### src/rtl/filter_noc_pkg.sv
// Shared types and width helpers for the filter network-on-chip blocks.
package filter_noc_pkg;

    typedef enum logic [1:0] {
        IDLE  = 2'd0,
        RUN   = 2'd1,
        DRAIN = 2'd2,
        DONE  = 2'd3
    } scatter_state_t;

    // R*r*t fits in the sum of the operand widths, so the pass size never overflows.
    function automatic int count_width(input int rows_w, input int rep_w, input int sets_w);
        return rows_w + rep_w + sets_w;
    endfunction

endpackage

### src/rtl/filter_bus_stage.sv
// Single-entry valid/ready holding register for one filter bus word and its tags.
module filter_bus_stage #(
    parameter int DATA_WIDTH    = 64,
    parameter int ROW_TAG_WIDTH = 4,
    parameter int COL_TAG_WIDTH = 4
) (
    input  logic                     clk,
    input  logic                     reset,
    input  logic                     load,
    input  logic [DATA_WIDTH-1:0]    load_data,
    input  logic [ROW_TAG_WIDTH-1:0] load_row_tag,
    input  logic [COL_TAG_WIDTH-1:0] load_col_tag,
    input  logic                     bus_ready,
    output logic [DATA_WIDTH-1:0]    bus_data,
    output logic [ROW_TAG_WIDTH-1:0] bus_row_tag,
    output logic [COL_TAG_WIDTH-1:0] bus_col_tag,
    output logic                     bus_valid,
    output logic                     free
);

    logic load_en;

    assign free    = !bus_valid || bus_ready;
    assign load_en = load && free;

    // A capture in the same cycle as a handshake replaces the outgoing word without a bubble.
    always_ff @(posedge clk) begin
        if (!reset) begin
            bus_data    <= '0;
            bus_row_tag <= '0;
            bus_col_tag <= '0;
            bus_valid   <= 1'b0;
        end else if (load_en) begin
            bus_data    <= load_data;
            bus_row_tag <= load_row_tag;
            bus_col_tag <= load_col_tag;
            bus_valid   <= 1'b1;
        end else if (bus_ready) begin
            bus_valid   <= 1'b0;
        end
    end

endmodule

### src/rtl/filter_scatter_driver.sv
// Pops filter words from the global buffer FIFO and scatters them onto the PE filter bus with tags.
module filter_scatter_driver
    import filter_noc_pkg::*;
#(
    parameter int DATA_WIDTH    = 64,
    parameter int R_WIDTH       = 4,
    parameter int r_WIDTH       = 2,
    parameter int t_WIDTH       = 3,
    parameter int ROW_TAG_WIDTH = 4,
    parameter int COL_TAG_WIDTH = 4
) (
    input  logic                     clk,
    input  logic                     reset,
    input  logic                     start,
    input  logic [R_WIDTH-1:0]       R,
    input  logic [r_WIDTH-1:0]       r,
    input  logic [t_WIDTH-1:0]       t,
    output logic                     tag_start,
    output logic                     tag_enable,
    input  logic [ROW_TAG_WIDTH-1:0] row_tag,
    input  logic [COL_TAG_WIDTH-1:0] col_tag,
    input  logic [DATA_WIDTH-1:0]    glb_data,
    input  logic                     glb_valid,
    output logic                     glb_ready,
    output logic [DATA_WIDTH-1:0]    bus_data,
    output logic [ROW_TAG_WIDTH-1:0] bus_row_tag,
    output logic [COL_TAG_WIDTH-1:0] bus_col_tag,
    output logic                     bus_valid,
    input  logic                     bus_ready,
    output logic                     busy,
    output logic                     done
);

    localparam int COUNT_WIDTH = count_width(R_WIDTH, r_WIDTH, t_WIDTH);

    scatter_state_t           state, next_state;
    logic [COUNT_WIDTH-1:0]   total;
    logic [COUNT_WIDTH-1:0]   issue_cnt;
    logic [COUNT_WIDTH-1:0]   start_total;
    logic                     accept;
    logic                     last_word;
    logic                     stage_free;

    assign start_total = COUNT_WIDTH'(R) * COUNT_WIDTH'(r) * COUNT_WIDTH'(t);
    assign last_word   = (issue_cnt == total - COUNT_WIDTH'(1));
    assign glb_ready   = accept;
    assign tag_enable  = accept;

    // Next-state decode; a zero-sized pass skips the generator entirely.
    always_comb begin
        next_state = state;
        tag_start  = 1'b0;
        accept     = 1'b0;
        case (state)
            IDLE: begin
                if (start) begin
                    if (start_total == '0) begin
                        next_state = DONE;
                    end else begin
                        tag_start  = 1'b1;
                        next_state = RUN;
                    end
                end
            end
            RUN: begin
                accept = glb_valid && stage_free;
                if (accept && last_word) next_state = DRAIN;
            end
            DRAIN: begin
                if (stage_free) next_state = DONE;
            end
            DONE: begin
                next_state = IDLE;
            end
            default: begin
                next_state = IDLE;
            end
        endcase
    end

    // Pass size is captured once at start so later changes to R/r/t have no effect.
    always_ff @(posedge clk) begin
        if (!reset) begin
            state     <= IDLE;
            total     <= '0;
            issue_cnt <= '0;
            busy      <= 1'b0;
            done      <= 1'b0;
        end else begin
            state <= next_state;
            busy  <= (next_state != IDLE);
            done  <= (next_state == DONE);
            if (state == IDLE && start) begin
                total     <= start_total;
                issue_cnt <= '0;
            end else if (accept) begin
                issue_cnt <= issue_cnt + COUNT_WIDTH'(1);
            end
        end
    end

    filter_bus_stage #(
        .DATA_WIDTH    (DATA_WIDTH),
        .ROW_TAG_WIDTH (ROW_TAG_WIDTH),
        .COL_TAG_WIDTH (COL_TAG_WIDTH)
    ) u_bus_stage (
        .clk          (clk),
        .reset        (reset),
        .load         (accept),
        .load_data    (glb_data),
        .load_row_tag (row_tag),
        .load_col_tag (col_tag),
        .bus_ready    (bus_ready),
        .bus_data     (bus_data),
        .bus_row_tag  (bus_row_tag),
        .bus_col_tag  (bus_col_tag),
        .bus_valid    (bus_valid),
        .free         (stage_free)
    );

endmodule

### config.mk
export PLATFORM = ihp-sg13g2
export DESIGN_NAME = filter_scatter_driver
export DESIGN_NICKNAME = d
export VERILOG_FILES = /design/src/rtl/filter_noc_pkg.sv /design/src/rtl/filter_bus_stage.sv /design/src/rtl/filter_scatter_driver.sv
export SDC_FILE = /design/constraint.sdc
export NUM_CORES = 1
export LEC_CHECK = 0
export BUFFER_PORTS_ARGS = -buffer_cell sg13g2_buf_1
export CAP_MARGIN = 20
export CORE_UTILIZATION = 40
export DETAILED_ROUTE_END_ITERATION = 16
export MAX_ROUTING_LAYER = Metal4
export PLACE_DENSITY_LB_ADDON = 0.25
export SLEW_MARGIN = 10
export SYNTH_ARGS = -nofsm -noshare
export SYNTH_HDL_FRONTEND = slang
export SYNTH_HIERARCHICAL = 1
export SYNTH_SLANG_ARGS = --single-unit
### constraint.sdc
create_clock -name clk -period 4.2 [get_ports clk]
set_clock_uncertainty 0.15 [all_clocks]
set_input_delay 0.21 -clock clk [delete_from_list [all_inputs] [get_ports clk]]
set_output_delay 0.21 -clock clk [all_outputs]
set_load 0.005 [all_outputs]
# --- Word-level counts from Yosys, hierarchy flattened ---
# Cells that the tools add are included.
word_totals:
  in_bits: 86
  out_inout_bits: 78
  ff_bits: 95
  elab_cells: 41
classes:
  multipliers: 2
  mux: 11
  addsub: 2
  n_bitwise: 1
  n_reduce_logical: 11
  n_eq_ne: 5
op_table:
  columns: ["cell", "count"]
  rows:
  - ["$add A9 B1 Y9 const B", 1]
  - ["$eq A9 B9 Y1", 1]
  - ["$logic_not A9 Y1", 1]
  - ["$mul A6 B3 Y9", 1]
  - ["$sub A9 B1 Y9 const B", 1]
  - ["$mux W2", 4]
  - ["$pmux W2 S4", 1]
  - ["$eq A2 B2 Y1 const B", 3]
  - ["$mul A4 B2 Y6", 1]
  - ["$mux W1", 6]
  - ["$logic_and A1 B1 Y1", 4]
  - ["$reduce_bool A2 Y1", 2]
  - ["$eq A2 B1 Y1 const B", 1]
  - ["$logic_not A2 Y1", 1]
  - ["$reduce_or A2 Y1", 1]
  - ["$logic_not A1 Y1", 1]
  - ["$logic_or A1 B1 Y1", 1]
  - ["$not A1 Y1", 1]

# --- Logic depth before layout (Yosys ltp) ---
# Gate-level depths: netlist (run 1).
depth:
  ltp_word: 7
  mapped_depth: 12
  ltp_nobuf: 11

# --- By module ---
# The synthesis (run 1) kept the hierarchy.
by_module_without_submodules:
  columns: ["mod", "seq_area_each_um2", "n_inst", "area_per_inst_um2", "cells_per_inst"]
  rows:
  - ["filter_bus_stage", 3576.2, 1, 6257.9, 334]
  - ["filter_scatter_driver", 1077.8, 1, 3706.6, 296]

# --- Least setup slack after synthesis (run 1) ---
# Ideal clock, no wire load.
synth_timing:
  kind: "input-to-output"
  startpoint: "in R[1]"
  endpoint: "out tag_start"
  setup_slack_ns: 2.282
  arrival_time_ns: 1.558
  path_stages: 10
  required_time_ns: 3.840
  n_path_buf: 0
  path_cell_list: "and2_2 -> a21o_2 -> nand4_1 -> xor2_1 -> xnor2_1 -> xnor2_1 -> mux2_1 -> or2_1 -> a21o_1 -> and2_1"
synth_via:
  elab_chain_len: 6
synth_lines:
  columns: ["element", "line", "rtl"]
  rows:
  - ["start, declared", "filter_scatter_driver.sv:15", "input logic [R_WIDTH-1:0] R,"]
  - ["$mul A4 B2 Y6", "filter_scatter_driver.sv:44", "assign start_total = COUNT_WIDTH'(R) * COUNT_WIDTH'(r) * COUNT_WIDTH'(t);"]
  - ["$mul A6 B3 Y9", "filter_scatter_driver.sv:44", null]
  - ["$logic_not A9 Y1", "filter_scatter_driver.sv:57", "if (start_total == '0) begin"]
  - ["$mux W1", "filter_scatter_driver.sv:57", null]
  - ["$mux W1", "filter_scatter_driver.sv:56", "if (start) begin"]
  - ["$mux W1", "filter_scatter_driver.sv:54", "case (state)"]
  - ["end, declared", "filter_scatter_driver.sv:18", "output logic tag_start,"]
# No other way between the ends.

# --- Worst setup path after layout (run 1) ---
layout_timing:
  startpoint: "in r[1]"
  endpoint: "out tag_start"
layout_via:
  elab_chain_len: 6
layout_lines:
  columns: ["element", "line", "rtl"]
  rows:
  - ["start, declared", "filter_scatter_driver.sv:16", "input logic [r_WIDTH-1:0] r,"]
  - ["$mul A4 B2 Y6", "filter_scatter_driver.sv:44", null]
  - ["$mul A6 B3 Y9", "filter_scatter_driver.sv:44", null]
  - ["$logic_not A9 Y1", "filter_scatter_driver.sv:57", null]
  - ["$mux W1", "filter_scatter_driver.sv:57", null]
  - ["$mux W1", "filter_scatter_driver.sv:56", null]
  - ["$mux W1", "filter_scatter_driver.sv:54", null]
# No other way between the ends.

==> impl_metrics.json, run 1 <==
{
  "antenna_found_initial": 0,
  "yosysSeqAreaShare": 0.467,
  "netlist_instances": 630,
  "die_h_um": 193,
  "crit_type": "input pin to output port",
  "final_cell_mix": "buf_1, nand2_1, o21ai_1",
  "cap_viol_max_count": 0,
  "grt_pass1_wl_mm": 35.6,
  "slowest_stage": "xnor2_1",
  "rows": 41,
  "routed_wl_mm": 22.7,
  "dr.pass1.iters": 4,
  "fin_nets": 1084,
  "route.detailed.drc": 0,
  "track_usage": 0.113,
  "cp_num_buf_inv": 3,
  "h-tree-depth": 4,
  "die_x_um": 193,
  "grt_max_degree": 17,
  "synth_top_area_frac": 0.467,
  "status": "finished, violations left",
  "clk_pin_slew_worst_paths_ns": 0.03,
  "power.leakage_nw": 758,
  "routabilityCongestion": 0.590,
  "cts_sinks": 95,
  "final_common_cell": "buf_1",
  "cts-root-buf": "buf_8",
  "avgRoutedWirePerCell_um": 22.8,
  "critPathCaptureType": "output port",
  "crit_family": "XOR/XNOR gates",
  "cp_max_fo": 8,
  "port_buffers": 163,
  "ir_drop_mv": 1.73,
  "wl_metal2_mm": 12.6,
  "maxSlewHeadroom": 0.889,
  "rr_worst_depth": 9,
  "grt.overflow.total": 0,
  "min_period_ns": 2.47,
  "dp.cells": 902,
  "ios": 164,
  "hold_class": "input pin to flip-flop",
  "r2r_slack_ns": 1.78,
  "crit_arrival_ns": 2.11,
  "final.setup.tns_ns": 0,
  "r2r-start": "state[1]$_SDFF_PN0_",
  "slew_viol_final": 0,
  "fin_crit_sh": 0.587,
  "cp_data_required_time_ns": 3.84,
  "violations": "max-fanout violations",
  "start_util": 0.408,
  "syn2layout_area_growth_pct": 36.0,
  "cp_slowest_stage_delay_ns": 0.22,
  "first_global_vias": 5646,
  "viasPerCell": 5.59,
  "crit_path_cell_trace": "buf_1 -> buf_1 -> nand3b_1 -> a22oi_1 -> nand2b_1 -> xor2_1 -> xnor2_1 -> xnor2_1 -> mux2_1 -> or2_1 -> a21o_1 -> and2_1 -> buf_1",
  "synth_area_mm2": 0.00996,
  "drive_above_1_share": 0.0231,
  "yosysTopAreaCell": "dfrbpq_1",
  "endpoint": "tag_start",
  "yosysUniqueCellTypes": 35,
  "insertedDiodeCount": 0,
  "first_iter_violations": 284,
  "yosys_warnings": 4,
  "vias": 5569,
  "max_freq_ghz": 0.405,
  "rr_endpoint": "u_bus_stage/bus_row_tag[1]$_SDFFE_PN0P_",
  "rsz0062_at_grt": "no",
  "power_mw": 2.40,
  "cts_tree": "done",
  "clockBufferDepth": 2,
  "critPathLaunch": "r[1]",
  "taps": 0,
  "power_per_cell_area_mw_per_mm2": 177,
  "hold_violations": 0,
  "top_layer": "Metal4",
  "synth_area_leaders": "dfrbpq_1, o21ai_1, nand4_1, nand2_1, buf_16",
  "start_kind": "input pin",
  "final_cells": 997,
  "die_area_mm2": 0.0372,
  "clk_latency_ns": 0.29,
  "setup-violations-final": 0,
  "cp_common_cell": "buf_1",
  "hpwl_mm": 16.9,
  "core_mm2": 0.0244,
  "cts_buffers": 17,
  "worstSetupPathDepth": 13,
  "metal3_length_mm": 9.72,
  "postRouteAntennaNets": 0,
  "drv_fanout": 1,
  "worst_pin_slew_ns": 0.278,
  "ys_ff_latch": 95,
  "postSynthAreaPerCell_um2": 15.8,
  "metal4WireLength_um": 430
}
==> registers in the layout, summed over array words and instances (netlist names) <==
| name | cells |
|---|---|
| issue_cnt | 9 |
| state | 2 |
| busy | 1 |
| total | 9 |
| done | 1 |
| u_bus_stage/bus_col_tag | 4 |
| u_bus_stage/bus_valid | 1 |
| u_bus_stage/bus_data | 64 |
| u_bus_stage/bus_row_tag | 4 |
==> layer usage <==
layer	global-route usage	vias up
Metal2	0.215	2551
Metal3	0.120	83
Metal1	-	2935
Metal5	-	-
Metal4	0.000719	0
==> cell families (layout without fill, tap and decap cells) <==
family	after synthesis	after routing	synth area share
xor gates and xnor gates	31	31	0.0452
muxes	1	1	0.00182
other	2	95	0.00146
DFF	95	95	0.467
and+or+nand+nor	302	302	0.271
buffers and inverters	64	338	0.0839
AOI/OAI and AO/OA	135	135	0.130
==> cells in the mapped netlist <==
| library cell | n |
|---|---|
| nand2_1 | 104 |
| o21ai_1 | 97 |
| dfrbpq_1 | 95 |
| nand4_1 | 77 |
| nor2_1 | 33 |
| xnor2_1 | 23 |
| buf_1 | 21 |
| a21oi_1 | 18 |
| nand3_1 | 17 |
| buf_2 | 16 |
| inv_1 | 14 |
| nor3_1 | 14 |
| and2_1 | 11 |
| nand2b_1 | 11 |
| nor2b_1 | 10 |
| a21o_1 | 9 |
| buf_16 | 8 |
| nand3b_1 | 8 |
| xor2_1 | 8 |
| a22oi_1 | 6 |
| or2_1 | 6 |
| a221oi_1 | 3 |
| and3_1 | 3 |
| buf_8 | 3 |
| and2_2 | 2 |
| buf_4 | 2 |
| nor4_1 | 2 |
| tiehi | 2 |
| a21o_2 | 1 |
| a21oi_2 | 1 |
| and4_1 | 1 |
| mux2_1 | 1 |
| nand2b_2 | 1 |
| or2_2 | 1 |
| or4_1 | 1 |
==> tightest hold or removal path, cell delays in order <==
cell and delay (ns):
buf_1 0.09, nand2_1 0.06, nor3_1 0.07, a21oi_1 0.06, nor2_1 0.03
==> where the power goes <==
part,switching (mW),internal [mW],total (mW)
logic,0.143,0.123,0.266
registers,0.0169,1.28,1.30
clock network,0.264,0.570,0.835
==> layout make-up <==
type,count,area [µm²]
Clock inverter,1,5.44
Inverter,14,76.2
Tie cell,95,689
Fill cell,1357,10800
Sequential cell,95,4650
Timing Repair Buffer,306,2920
Clock buffer,17,749
Multi-Input combinational cell,469,4460
==> worst min-delay path by stage <==
stage | from | to | cells after the start
after global placement | u_bus_stage/bus_data[54]$_SDFFE_PN0P_ | u_bus_stage/bus_data[54]$_SDFFE_PN0P_ | 2
final | t[0] | total[0]$_SDFFE_PN0P_ | 5
after detailed placement | u_bus_stage/bus_data[2]$_SDFFE_PN0P_ | u_bus_stage/bus_data[2]$_SDFFE_PN0P_ | 2
after CTS | t[0] | total[0]$_SDFFE_PN0P_ | 5
after floorplan | u_bus_stage/bus_col_tag[0]$_SDFFE_PN0P_ | u_bus_stage/bus_col_tag[0]$_SDFFE_PN0P_ | 2
after global routing | t[0] | total[0]$_SDFFE_PN0P_ | 5
==> stage by stage <==
stage,hold slack (ns),utilization,worst slack (ns),area (µm²)
floorplan,0.130,-,2.28,10600
global placement,0.130,0.473,1.81,11500
global route,0.119,0.555,1.47,13600
CTS,0.104,0.555,1.73,13600
detailed placement,0.134,0.473,1.75,11500
finish,0.113,0.555,1.73,13600
==> repair_timing <==
action	in CTS	in global routing
endpoints found under the hold margin	73	0
gates resized for setup	0	0
setup buffers	0	0
hold buffers	77	0
Power figures use the tool's default switching activity.
==> inputs of run 2 (changes only) <==
- clock period: 4.2 -> 2.3 ns (I/O delays scaled with it)
==> run 2 against run 1 <==
  * The flow still finishes with violations (max-fanout violations)
  * Global-route usage is essentially flat
  * Combinational power grew 85%
  * Die area is the same
  * Via count shrank 1.3%
  * Clock-buffer cell count is the same
  * Setup slack lost 1.5 ns
  * Non-clock buffer count grew 5
  * Final cell count grew 0.50%
  * Clock power grew 83%
  * Register-to-register slack lost 1.4 ns
  * Power grew 83%
  * Largest power group unchanged
  * Highest routed layer unchanged
==> impl_metrics.json, run 2 (synthesis results as in run 1) <==
{
  "status": "finished, violations left",
  "violations": "max-fanout violations",
  "fin_crit_sh": 0.884,
  "first_iter_violations": 338,
  "ir_drop_mv": 9.49,
  "core_mm2": 0.0244,
  "drive_above_1_share": 0.0250,
  "crit_path_cell_trace": "buf_1 -> buf_1 -> nand2_1 -> xnor2_1 -> nand2_1 -> xnor2_1 -> xnor2_1 -> o21ai_1 -> nand3_1 -> nand3_1 -> a21o_1 -> and2_1 -> buf_1",
  "track_usage": 0.113,
  "critPathLaunch": "r[1]",
  "max_freq_ghz": 0.492,
  "avgRoutedWirePerCell_um": 22.8,
  "die_area_mm2": 0.0372,
  "hold_class": "input pin to flip-flop",
  "slew_viol_final": 0,
  "grt_max_degree": 17,
  "r2r-start": "state[1]$_SDFF_PN0_",
  "rr_endpoint": "u_bus_stage/bus_data[15]$_SDFFE_PN0P_",
  "hold_violations": 0,
  "insertedDiodeCount": 0,
  "largest_register_ffs": 64,
  "r2r_slack_ns": 0.38,
  "power.leakage_nw": 759,
  "final_common_cell": "buf_1",
  "antenna_found_initial": 0,
  "cts_tree": "done",
  "drv_fanout": 1,
  "endpoint": "tag_start",
  "pre_cts_ws_ns": 0.257,
  "min_period_ns": 2.03,
  "clk_latency_ns": 0.29,
  "fin_nets": 1089,
  "final_cell_mix": "buf_1, nand2_1, o21ai_1",
  "cap_viol_max_count": 0,
  "start_util": 0.408,
  "cts-root-buf": "buf_8",
  "clk_pin_slew_worst_paths_ns": 0.03,
  "power_per_cell_area_mw_per_mm2": 323,
  "postRouteAntennaNets": 0,
  "cts_buffers": 17,
  "cp_slowest_stage_delay_ns": 0.18,
  "clockBufferDepth": 2,
  "reg_top3": "u_bus_stage/bus_data x64, issue_cnt x9, total x9",
  "viasPerCell": 5.48,
  "first_global_vias": 5563,
  "maxSlewHeadroom": 0.905,
  "slowest_stage": "buf_1",
  "crit_arrival_ns": 1.77,
  "start_kind": "input pin",
  "routabilityCongestion": 0.589,
  "syn2layout_area_growth_pct": 36.5,
  "rsz0062_at_grt": "no",
  "cp_data_required_time_ns": 2.04,
  "vias": 5495,
  "setup-violations-final": 0,
  "hpwl_mm": 17.3,
  "worst_pin_slew_ns": 0.237,
  "top_register": "u_bus_stage/bus_data",
  "grt.overflow.total": 0,
  "rr_worst_depth": 8,
  "h-tree-depth": 4,
  "die_x_um": 193,
  "critPathCaptureType": "output port",
  "die_h_um": 193,
  "crit_type": "input pin to output port",
  "finalWorstSetupSlack_ns": 0.268,
  "dr.pass1.iters": 4,
  "taps": 0,
  "port_buffers": 163,
  "ios": 164,
  "routed_wl_mm": 22.8,
  "grt_pass1_wl_mm": 35.7,
  "rows": 41,
  "final.setup.tns_ns": 0,
  "route.detailed.drc": 0,
  "cts_sinks": 95,
  "cp_max_fo": 8
}
## run 2: changes by cell type in the layout (fill, tap and decap cells not counted), sizes merged
cell | before | now
buf | 246 | 252
dlygate4sd3 | 77 | 76
## run 2: stage by stage
| step | util | cell area (µm²) | instances | hold slack [ns] | power (mW) |
|---|---|---|---|---|---|
| final | 0.557 | 13600 | 1002 | 0.0758 | 4.39 |
| after global routing | 0.557 | 13600 | 1002 | 0.0971 | 4.53 |
| after CTS | 0.557 | 13600 | 1002 | 0.0631 | 4.41 |
| after detailed placement | 0.476 | 11600 | 908 | 0.132 | 2.79 |
| after global placement | 0.476 | 11600 | 908 | 0.128 | 2.79 |
| after floorplan | - | 10600 | 723 | 0.0655 | 2.68 |
## run 2: worst max-delay path: cells and delay by family
kind / cells / cell delay (ns)
xor+xnor: 3 / 0.41
simple gates: 5 / 0.55
buf+inv: 3 / 0.38
compound gates: 2 / 0.31
## run 2: timing repair
| item | 4_1_cts | 5_1_grt |
|---|---|---|
| hold buffers | 76 | 0 |
| hold endpoints to repair | 75 | 0 |
| setup buffers | 0 | 0 |
| resized for setup | 0 | 0 |
## run 2: per-layer routing
metal	track usage	wire length, µm
Metal2	0.212	12500
Metal3	0.124	9830
Metal4	0	494
Metal5	-	0
## run 2: power breakdown
group	internal, mW	switching (mW)
clock	1.04	0.485
sequential	2.34	0.0305
combinational	0.228	0.264
## run 2: layout make-up
type,count,area (µm²)
fill,1342,10800
sequential,95,4650
tie,95,689
timing repair buffer,311,2960
multi-input combinational,469,4460
inverter,14,76.2
clock inverter,1,5.44
clock buffer,17,749
## run 2: worst min-delay path by stage
stage	start	end	slack, ns	depth (start not counted)
3_5_place_dp	col_tag[0]	u_bus_stage/bus_col_tag[0]$_SDFFE_PN0P_	0.13	3
2_1_floorplan	col_tag[0]	u_bus_stage/bus_col_tag[0]$_SDFFE_PN0P_	0.07	2
3_3_place_gp	glb_data[20]	u_bus_stage/bus_data[20]$_SDFFE_PN0P_	0.13	3
4_1_cts	glb_valid	state[1]$_SDFF_PN0_	0.06	7
5_1_grt	glb_valid	issue_cnt[2]$_SDFFE_PP0P_	0.1	6
6_report	glb_valid	issue_cnt[2]$_SDFFE_PP0P_	0.08	6
==> inputs of run 3 (changes only) <==
- CORE_MARGIN: not set -> 35
==> run 3 against run 2 <==
  * Register-to-register slack gained 0.13 ns
  * Utilization about the same
  * Routed wire length grew 14%
  * Critical path type unchanged
  * Clock-buffer cell count stayed put
  * Power increased by 0.17%
  * Sequential share of layout area barely moved
  * First-iteration DRC count is 14% lower
  * Setup slack got worse by 0.057 ns
  * Global-route usage down 2.3 points
  * Die area increased by 40%
  * The run still ends with max-fanout violations unresolved
==> impl_metrics.json, run 3 (synthesis results as in run 1) <==
{
  "status": "finished, violations left",
  "violations": "max-fanout violations",
  "taps": 0,
  "largest_register_ffs": 64,
  "insertedDiodeCount": 0,
  "track_usage": 0.0896,
  "final_cell_mix": "buf_1, nand2_1, o21ai_1",
  "die_h_um": 228,
  "cts_tree": "done",
  "grt.overflow.total": 0,
  "h-tree-depth": 4,
  "clk_latency_ns": 0.30,
  "setup-violations-final": 0,
  "viasPerCell": 5.57,
  "port_buffers": 163,
  "route.detailed.drc": 0,
  "maxSlewHeadroom": 0.894,
  "avgRoutedWirePerCell_um": 25.9,
  "start_kind": "input pin",
  "crit_type": "input pin to output port",
  "first_iter_violations": 291,
  "place_area_mm2": 0.0116,
  "drive_above_1_share": 0.0279,
  "worst_pin_slew_ns": 0.265,
  "clockBufferDepth": 2,
  "routabilityCongestion": 0.728,
  "hpwl_mm": 20.5,
  "first_global_vias": 5700,
  "ir_drop_mv": 5.17,
  "power_mw": 4.40,
  "postRouteAntennaNets": 0,
  "fin_crit_sh": 0.908,
  "final_common_cell": "buf_1",
  "pre_cts_ws_ns": 0.213,
  "hold_class": "input pin to flip-flop",
  "rsz0062_at_grt": "no",
  "die_x_um": 228,
  "crit_arrival_ns": 1.82,
  "syn2layout_area_growth_pct": 36.4,
  "hold_ws_ns": 0.0478,
  "ios": 164,
  "metal3_length_mm": 11.3,
  "top_register": "u_bus_stage/bus_data",
  "min_period_ns": 2.09,
  "reg_top3": "u_bus_stage/bus_data x64, issue_cnt x9, total x9",
  "routed_wl_mm": 26.0,
  "drv_fanout": 1,
  "finish.utilization": 0.557,
  "metal4WireLength_um": 723,
  "final.setup.tns_ns": 0,
  "slew_viol_final": 0,
  "final_cells": 1003,
  "cts_buffers": 17,
  "finalWorstSetupSlack_ns": 0.211,
  "clk_pin_slew_worst_paths_ns": 0.03,
  "cts_resized": 0,
  "critPathCaptureType": "output port",
  "antenna_found_initial": 0,
  "hold_violations": 0,
  "grt_max_degree": 17,
  "dr.pass1.iters": 4,
  "core_mm2": 0.0244,
  "rows": 41,
  "fin_nets": 1090,
  "max_freq_ghz": 0.479,
  "cts_sinks": 95,
  "cts-root-buf": "buf_8",
  "wl_metal2_mm": 14.0,
  "cap_viol_max_count": 0,
  "power_per_cell_area_mw_per_mm2": 323,
  "power.leakage_nw": 762,
  "die_area_mm2": 0.0519,
  "start_util": 0.408,
  "vias": 5585,
  "final_area_mm2": 0.0136,
  "grt_pass1_wl_mm": 38.5,
  "dp.cells": 909,
  "cp_max_fo": 8,
  "cp_data_required_time_ns": 2.04
}
==> run 3: cell count changes in the layout (fill, tap and decap cells not counted) <==
| cell | before | now |
|---|---|---|
| dlygate4sd3_1 | 76 | 75 |
| buf_8 | 2 | 1 |
| buf_2 | 1 | 5 |
| buf_1 | 233 | 232 |
==> run 3: layer usage <==
metal | track usage | vias to the layer above | part of all wire
Metal1 | - | 2936 | -
Metal2 | 0.162 | 2553 | 0.54
Metal3 | 0.101 | 96 | 0.43
Metal4 | 0.00283 | 0 | 0.028
Metal5 | - | - | 0
==> run 3: path summary, 6_finish.rpt <==
check	start	to	slack (ns)	depth (start not counted)
worst min register to register	u_bus_stage/bus_row_tag[0]$_SDFFE_PN0P_	u_bus_stage/bus_row_tag[0]$_SDFFE_PN0P_	0.14	2
worst max register to register	state[1]$_SDFF_PN0_	u_bus_stage/bus_data[29]$_SDFFE_PN0P_	0.51	8
worst max-delay path	r[0]	tag_start	0.21	13
worst min-delay path	glb_valid	issue_cnt[2]$_SDFFE_PP0P_	0.05	6
==> run 3: layout make-up <==
type	count	area, µm²
tie cells	95	689
multi-input cells	469	4460
repair buffers	312	2950
clock buffers	17	749
inverters	14	76.2
flip-flops and latches	95	4650
fillers	1337	10800
clock inverters	1	5.44
==> run 3: power by group <==
| part | switching [mW] | internal [mW] | total [mW] |
|---|---|---|---|
| clock network | 0.488 | 1.04 | 1.53 |
| logic | 0.271 | 0.228 | 0.498 |
| registers | 0.0289 | 2.34 | 2.37 |
| total | 0.787 | 3.61 | 4.40 |
==> run 3: critical path, stage by stage <==
cell and delay, ns:
buf_1 0.13, buf_2 0.15, nor2b_1 0.06, a221oi_1 0.11
or2_1 0.15, a21oi_1 0.17, a21oi_2 0.18, xnor2_1 0.17
mux2_1 0.19, or2_1 0.10, a21o_1 0.13, and2_1 0.08
buf_1 0.07
==> run 3: what timing repair did <==
item | 4_1_cts | 5_1_grt
setup endpoints to repair | 0 | 1
setup buffers | 0 | 1
hold endpoints to repair | 75 | 0
hold buffers | 75 | 0
